File: src/rtl/mestpro_prog_sequencer.sv
// mestpro_prog_sequencer
//
// Program sequencer for the MestPro_V2 core. It holds a small program of
// {instruction, operand} byte pairs. On START it streams the pairs onto the
// core's INSTRUCTION / IN_DATA inputs, one pair per clock. It can run once
// or loop. When no program is running it drives NOP_CODE / 8'h00.
//
// Parameters:
//   DEPTH     number of program words (power of two)
//   ADDR_W    log2(DEPTH)
//   NOP_CODE  instruction driven when no word is being presented
//
// Ports:
//   CLK          single clock, rising edge
//   RESET        synchronous active-high reset; also clears program memory
//   LOAD_EN      program write strobe (dropped while running)
//   LOAD_ADDR    program write address
//   LOAD_INSTR   instruction byte to store
//   LOAD_DATA    operand byte to store
//   START        begin a run from address 0 (ignored while running)
//   STOP         abort a run; takes priority over START in every state
//   LAST_ADDR    address of the final word, latched at START
//   LOOP         restart from address 0 after LAST_ADDR, latched at START
//   INSTRUCTION  registered instruction to the core
//   IN_DATA      registered operand to the core
//   PC           address of the word currently presented
//   BUSY         high while a run is in progress
//   DONE         high after a non-looping run completes
//   ISSUED       words presented since the last START (8-bit wrap)

module mestpro_prog_sequencer #(
    parameter int           DEPTH    = 16,
    parameter int           ADDR_W   = 4,
    parameter logic [7:0]   NOP_CODE = 8'h00
) (
    input  logic              CLK,
    input  logic              RESET,
    input  logic              LOAD_EN,
    input  logic [ADDR_W-1:0] LOAD_ADDR,
    input  logic [7:0]        LOAD_INSTR,
    input  logic [7:0]        LOAD_DATA,
    input  logic              START,
    input  logic              STOP,
    input  logic [ADDR_W-1:0] LAST_ADDR,
    input  logic              LOOP,
    output logic [7:0]        INSTRUCTION,
    output logic [7:0]        IN_DATA,
    output logic [ADDR_W-1:0] PC,
    output logic              BUSY,
    output logic              DONE,
    output logic [7:0]        ISSUED
);

    typedef enum logic [1:0] {
        S_IDLE,
        S_RUN,
        S_DONE
    } state_t;

    state_t              state_q, state_d;
    logic [ADDR_W-1:0]   pc_q, pc_d;
    logic [7:0]          instr_q, instr_d;
    logic [7:0]          data_q, data_d;
    logic [7:0]          issued_q, issued_d;
    logic [ADDR_W-1:0]   last_q, last_d;
    logic                loop_q, loop_d;

    logic [7:0]          mem_instr [DEPTH];
    logic [7:0]          mem_data  [DEPTH];

    logic                start_run;
    logic                at_last;
    logic [ADDR_W-1:0]   pc_inc;
    logic                mem_we;

    // A run starts from IDLE or DONE only, and only if STOP is low.
    assign start_run = (state_q != S_RUN) && START && !STOP;
    assign at_last   = (pc_q == last_q);
    assign pc_inc    = pc_q + 1'b1;
    assign mem_we    = LOAD_EN && (state_q != S_RUN);

    // ------------------------------------------------------------------
    // State register (together with the registered datapath outputs)
    // ------------------------------------------------------------------
    // NOTE: sequential state uses non-blocking assignments only. Every
    // register then samples the values from before the edge. This keeps
    // simulation order-independent and matches the synthesized flops.
    always_ff @(posedge CLK) begin
        if (RESET) begin
            state_q  <= S_IDLE;
            pc_q     <= '0;
            instr_q  <= NOP_CODE;
            data_q   <= 8'h00;
            issued_q <= 8'h00;
            last_q   <= '0;
            loop_q   <= 1'b0;
        end else begin
            state_q  <= state_d;
            pc_q     <= pc_d;
            instr_q  <= instr_d;
            data_q   <= data_d;
            issued_q <= issued_d;
            last_q   <= last_d;
            loop_q   <= loop_d;
        end
    end

    // Program memory. The read side is combinational from the array, so a
    // START on the same edge as a write presents the old word 0. The new
    // word is committed on that edge and is visible to the next START.
    // NOTE: this memory has a reset because RESET must clear it to NOP.
    // The reset forces flop storage instead of a RAM macro. At 16 words
    // that cost is acceptable.
    always_ff @(posedge CLK) begin
        if (RESET) begin
            for (int i = 0; i < DEPTH; i++) begin
                mem_instr[i] <= NOP_CODE;
                mem_data[i]  <= 8'h00;
            end
        end else if (mem_we) begin
            mem_instr[LOAD_ADDR] <= LOAD_INSTR;
            mem_data[LOAD_ADDR]  <= LOAD_DATA;
        end
    end

    // ------------------------------------------------------------------
    // Next-state logic
    // ------------------------------------------------------------------
    // NOTE: every combinational output gets a default at the top of the
    // block. Then no path can leave a signal unassigned and infer a latch.
    always_comb begin
        state_d = state_q;
        unique case (state_q)
            S_IDLE, S_DONE: begin
                if (STOP)       state_d = S_IDLE;
                else if (START) state_d = S_RUN;
            end
            S_RUN: begin
                if (STOP)                    state_d = S_IDLE;
                else if (at_last && !loop_q) state_d = S_DONE;
            end
            default: state_d = S_IDLE;
        endcase
    end

    // ------------------------------------------------------------------
    // Output logic: next values of the registered core-facing outputs
    // ------------------------------------------------------------------
    always_comb begin
        pc_d     = pc_q;
        instr_d  = NOP_CODE;
        data_d   = 8'h00;
        issued_d = issued_q;
        last_d   = last_q;
        loop_d   = loop_q;

        if (start_run) begin
            // Word 0 goes out on the START edge and counts as the first issue.
            pc_d     = '0;
            instr_d  = mem_instr[0];
            data_d   = mem_data[0];
            issued_d = 8'd1;
            last_d   = LAST_ADDR;
            loop_d   = LOOP;
        end else if (state_q == S_RUN && !STOP) begin
            if (at_last) begin
                if (loop_q) begin
                    pc_d     = '0;
                    instr_d  = mem_instr[0];
                    data_d   = mem_data[0];
                    issued_d = issued_q + 8'd1;
                end
                // Non-looping end: PC holds the last address into DONE.
            end else begin
                pc_d     = pc_inc;
                instr_d  = mem_instr[pc_inc];
                data_d   = mem_data[pc_inc];
                issued_d = issued_q + 8'd1;
            end
        end else if (state_d == S_IDLE) begin
            // IDLE always shows PC 0, including after a STOP.
            pc_d = '0;
        end
    end

    assign INSTRUCTION = instr_q;
    assign IN_DATA     = data_q;
    assign PC          = pc_q;
    assign BUSY        = (state_q == S_RUN);
    assign DONE        = (state_q == S_DONE);
    assign ISSUED      = issued_q;

endmodule

File: config.mk
export PLATFORM = asap7
export DESIGN_NAME = mestpro_prog_sequencer
export DESIGN_NICKNAME = d
export VERILOG_FILES = /design/src/rtl/mestpro_prog_sequencer.sv
export SDC_FILE = /design/constraint.sdc
export NUM_CORES = 1
export LEC_CHECK = 0
export BUFFER_PORTS_ARGS = -buffer_cell BUFx2_ASAP7_75t_R
export CAP_MARGIN = 15
export CORE_MARGIN = 1
export CORE_UTILIZATION = 55
export CORNER = WC
export DETAILED_ROUTE_END_ITERATION = 8
export PLACE_DENSITY = 0.74
export SYNTH_ARGS = -nofsm -noshare
export SYNTH_HDL_FRONTEND = slang
export SYNTH_SLANG_ARGS = --single-unit
File: constraint.sdc
# times in ps, capacitances in fF
create_clock -name CLK -period 495 [get_ports CLK]
set_input_delay 24.75 -clock CLK [delete_from_list [all_inputs] [get_ports CLK]]
set_output_delay 24.75 -clock CLK [all_outputs]
set_load 5 [all_outputs]
==> impl_metrics.ini, run 1 <==
[clocking]
clk-insertion-delay-late_ps = 141
htreeDepth = 2
cts_buffers = 37
cts_root_buf = BUFx4
cts_tree = done
cts.sinks = 291
clk_pin_slew_worst_paths_ps = 22
clock_path_buffers = 3

[synthesis]
ys_ff_latch = 291
ys.flop_type = DFFHQNx1
synthCells = 1445
synthesis.nets = 1475
yosysSeqAreaShare = 0.414
synthArstFlopShare = 0
ys_types = 39
ys_warn_count = 1
syn_area_um2 = 205
synth_area_per_cell_um2 = 0.142

[placement]
place_congestion = 0.571
dpl.cell_count = 1529
place.detailed.hpwl_um = 3030
pre_cts_slack_ps = 5.13
postPlaceCellArea_um2 = 205
io_buffers = 59

[hold_path]
hold_path_class = primary input to register
min_from = LOAD_DATA[7]

[floorplanning]
fp.dieH_um = 21.3
rows = 71
design.core.area_um2 = 369
chipWidth_um = 21.3
start_util = 0.556
ios = 60
dieArea_um2 = 453

[cells_and_area]
antenna_cells = 0
drive_above_1_share = 0.463
synthToLayoutAreaGrowth_pct = 6.54
fin_area_um2 = 218
final_util = 0.592
fin_cells = 1651
fillCellCount = 1763
nets = 1518

[timing]
tightest_slew_ps = 273
setup_viol = 0
fin_crit_ps = 487
max_freq_ghz = 2.05
slew_headroom = 0.148
slew_viol_final = 0
whs_ps = 9.19
hold_viol = 0
setup_ws_ps = 8.01
fin_crit_sh = 0.984
tns_ps = 0
grt_setup_unrepaired = false
finClkSkew_ps = 10.1

[grt]
grt_max_degree = 70
grt_pass1_vias = 12300
grt_pass1_wl_um = 6970
grt.total_usage = 0.121
grt_overflow_total = 0

[setup_path]
cp.buffers_inverters = 2
cp_common_cell = BUFx6f
required_ps = 600
cpLargestDelayFamily = compound AO/OA/AOI/OAI gates
cp_max_fo = 31
critPathArrivalTime_ps = 592
worstSetupStartpoint = PC[1]
cp-end-kind = register
crit_slowest_cell = DFFHQNx3
slowest_delay_ps = 123
path_cells = BUFx6f > BUFx6f > AND2x2 > AO21x1 > OA222x2 > AO221x1 > AOI211x1
critical_path.startpoint_type = register
crit_type = register to register
r2r-start = PC[1]

[power]
worst_ir_drop_vdd_v = 0.00183
power_frac_clock = 0.400
power_mw = 1.10
switchingPower_mw = 0.248
swShare = 0.225
seqPwrFrac = 0.524
p_per_area_nw_per_um2 = 5050
internal_power_mw = 0.850
leakage_nw = 3380
combPwrFrac = 0.077

[detailed_routing]
vias_per_cell = 8.55
wl_m2_um = 1810
dr_total_vias = 14100
wl_um = 4580
ant_nets = 0
m4_length_um = 464
drc = 0
post_drt_wl_per_cell_um = 2.77
drtIter0Drc = 329
dr.pass1.iters = 4
route.m3.wl_um = 2220

[run]
drv_cap = 0

[status]
status = finished, final reports clean
## flip-flops by register name (all words and copies together) (netlist names)
register,flops
INSTRUCTION,8
IN_DATA,8
ISSUED,8
PC,4
last_q,4
loop_q,1
mem_data,128
mem_instr,128
state_q,2
## power by group through the flow
| stage | logic [mW] | registers [mW] | clock network [mW] |
|---|---|---|---|
| after floorplan | 0.0678 | 0.594 | 0 |
| after global placement | 0.0769 | 0.595 | 0 |
| after detailed placement | 0.0774 | 0.595 | 0 |
| after CTS | 0.0839 | 0.577 | 0.442 |
| after global routing | 0.0882 | 0.577 | 0.462 |
| final | 0.0845 | 0.577 | 0.440 |
## synthesized netlist by cell type, types with 4 or more instances
library cell / count / share of area
NOR2x1: 9 / 0.0038
BUFx6f: 9 / 0.0064
OA21x2: 292 / 0.15
OAI22x1: 4 / 0.0028
OR3x1: 12 / 0.0051
BUFx3: 36 / 0.015
AO221x1: 21 / 0.015
DFFHQNx1: 291 / 0.41
XNOR2x2: 7 / 0.0055
NAND2x1: 22 / 0.0094
AND3x1: 7 / 0.0030
INVx1: 50 / 0.011
BUFx2: 120 / 0.043
OA222x2: 11 / 0.0094
AOI21x1: 6 / 0.0034
AOI211x1: 9 / 0.0077
OAI21x1: 269 / 0.15
AND2x2: 26 / 0.011
AO32x1: 40 / 0.023
OR2x2: 38 / 0.016
OR4x1: 19 / 0.0095
BUFx4f: 14 / 0.0080
OA22x2: 32 / 0.023
AO211x2: 4 / 0.0046
OA211x2: 32 / 0.018
OR5x1: 4 / 0.0023
AO21x1: 42 / 0.018
## cell usage in the layout (no fill, tap or decap), types with 21 or more instances in the layout
cell and count:
OA21x2 292, DFFHQNx1 288, OAI21x1 269, BUFx2 148, INVx1 49, AO21x1 42
AO32x1 40, OR2x2 38, BUFx8 33, OA211x2 32, OA22x2 32, AND2x2 26
NAND2x1 21, AO221x1 21
## cell families after synthesis
| kind of cell | synth area share |
|---|---|
| AND/OR/NAND/NOR | 0.0681 |
| XOR/XNOR | 0.00719 |
| buffers and inverters | 0.0864 |
| AO/OA/AOI/OAI | 0.424 |
| flip-flops | 0.414 |
## repair_timing
| item | 4_1_cts | 5_1_grt |
|---|---|---|
| hold endpoints to repair | 273 | 3 |
| endpoints found under the setup margin | 8 | 9 |
| gates resized for setup | 3 | 6 |
| setup buffers | 0 | 2 |
| hold buffers | 60 | 1 |
| cloned | 0 | 0 |
## worst paths after layout
path | end | slack, ps | cells past startpoint
max | INSTRUCTION[0] | 8 | 7
min | mem_data[6][7] | 9 | 4
max reg2reg | INSTRUCTION[0] | 8 | 7
min reg2reg | mem_instr[10][7] | 98 | 2
## worst min-delay path, stage by stage
cell	delay (ps)
BUFx2	23
BUFx2	27
BUFx2	50
OA21x2	45
## layout make-up
class	count	area [um^2]	area share
clock inverters	1	0.117	0.000535
repair buffers	185	15.8	0.0724
flip-flops and latches	291	84.9	0.389
inverters	52	2.35	0.0108
well taps	142	4.14	0.0190
clock buffers	59	8.54	0.0392
multi-input cells	921	102	0.469
## routing by layer
layer	track usage	up-vias
M4	0.0259	81
M7	0	-
M2	0.303	7922
M6	0	0
M5	0.0179	2
M3	0.241	812
M1	-	5294
Power figures use the tool's default switching activity.
==> run 2: changes to the inputs <==
- MAX_ROUTING_LAYER: not set -> M5
==> run 2 against run 1 <==
  * Via count rose by 0.34%
  * Worst hold slack worse by 0.69 ps
  * Critical path depth unchanged
  * Largest power group unchanged
  * Register-to-register slack about the same
  * Critical endpoint is now IN_DATA[1]
  * Critical path type unchanged
  * Routed wire length up 0.87%
==> impl_metrics.ini, run 2 (same netlist as run 1, synthesis figures left out) <==
[detailed_routing]
drtIter0Drc = 396
drc = 0
ant_nets = 0
vias_per_cell = 8.53
dr.pass1.iters = 4
post_drt_wl_per_cell_um = 2.78
wl_um = 4620
dr_total_vias = 14200
route.m3.wl_um = 2270
top_layer_used = M5
m4_length_um = 478
wl_m2_um = 1800

[timing]
max_freq_ghz = 2.06
tightest_slew_ps = 297
hold_viol = 0
tns_ps = 0
setup_viol = 0
fin_crit_sh = 0.983
setup_ws_ps = 8.47
fin_crit_ps = 487
finClkSkew_ps = 12.1
slew_headroom = 0.0712
slew_viol_final = 0
whs_ps = 8.50
grt_setup_unrepaired = false

[cells_and_area]
final_util = 0.593
synthToLayoutAreaGrowth_pct = 6.76
layout_common_cells = OA21x2, DFFHQNx1, OAI21x1, BUFx2, INVx1
antenna_cells = 0
top_regs = mem_data (128), mem_instr (128)
seq_area_um2 = 84.9
drive_above_1_share = 0.465
nets = 1519
final_common_cell = OA21x2
fillCellCount = 1821
multiInputGateArea_um2 = 102

[floorplanning]
start_util = 0.556
ios = 60
dieArea_um2 = 453
rows = 71
fp.dieH_um = 21.3
design.core.area_um2 = 369
chipWidth_um = 21.3

[placement]
io_buffers = 59
place.detailed.hpwl_um = 3040
place_congestion = 0.624
pre_cts_slack_ps = 6.75

[run]
drv_cap = 0

[grt]
grt_overflow_total = 0
grt_pass1_vias = 12400
grt.total_usage = 0.157
grt_max_degree = 73
grt_pass1_wl_um = 6930

[setup_path]
cp_max_fo = 37
crit_type = register to register
critPathArrivalTime_ps = 612
cp-end-kind = register
critical_path.startpoint_type = register
required_ps = 621

[clocking]
clk-insertion-delay-late_ps = 141
clock_path_buffers = 3
cts_root_buf = BUFx4
cts_tree = done
htreeDepth = 2
cts_buffers = 37
clk_pin_slew_worst_paths_ps = 23
cts.sinks = 291

[power]
p_per_area_nw_per_um2 = 5070
leakage_nw = 3390
power_mw = 1.11
worst_ir_drop_vdd_v = 0.00187

[hold_path]
hold_path_class = primary input to register

[status]
status = finished, final reports clean
run 2: what timing repair did:
action,4_1_cts,5_1_grt
hold buffers,58,0
endpoints found under the setup margin,6,3
gates resized for setup,4,4
endpoints found under the hold margin,270,0
setup buffers,0,2
run 2: worst max-delay path: stages, from the launching register on:
cell      delay [ps]
DFFHQNx3         109
BUFx12f           48
INVx2             17
BUFx10            49
OA211x2           73
OR3x1             45
OA211x2           60
OA211x2           51
run 2: routing by layer:
metal	vias up	track usage
M1	5302	-
M6	0	-
M2	7985	0.298
M4	74	0.0251
M7	-	-
M3	798	0.243
M5	0	0.0183
run 2: final timing paths:
check	start	endpoint	slack (ps)	cells after the start
max	PC[0]	IN_DATA[1]	8	7
min	LOAD_DATA[3]	mem_data[10][3]	8	4
max reg2reg	PC[0]	IN_DATA[1]	8	7
min reg2reg	mem_instr[15][3]	mem_instr[15][3]	99	2
run 2: area by class of cell:
cell class / count / share of cell area
repair buffers: 186 / 0.0728
multi-input cells: 921 / 0.468
clock buffers: 64 / 0.0401
inverters: 52 / 0.0107
clock inverters: 3 / 0.00113
flip-flops and latches: 291 / 0.388
well taps: 142 / 0.0189
run 2: per-stage QoR:
stage / instance area (um^2) / std cells
final: 219 / 1659
after global routing: 219 / 1659
after CTS: 218 / 1657
after detailed placement: 205 / 1533
after global placement: 205 / 1533
after floorplan: 205 / 1445
run 2: power breakdown:
part           switching [mW]  leakage [nW]  internal [mW]
clock network           0.196           158          0.250
registers             0.00898           743          0.567
logic                  0.0469          2480         0.0354
total                   0.252          3390          0.852
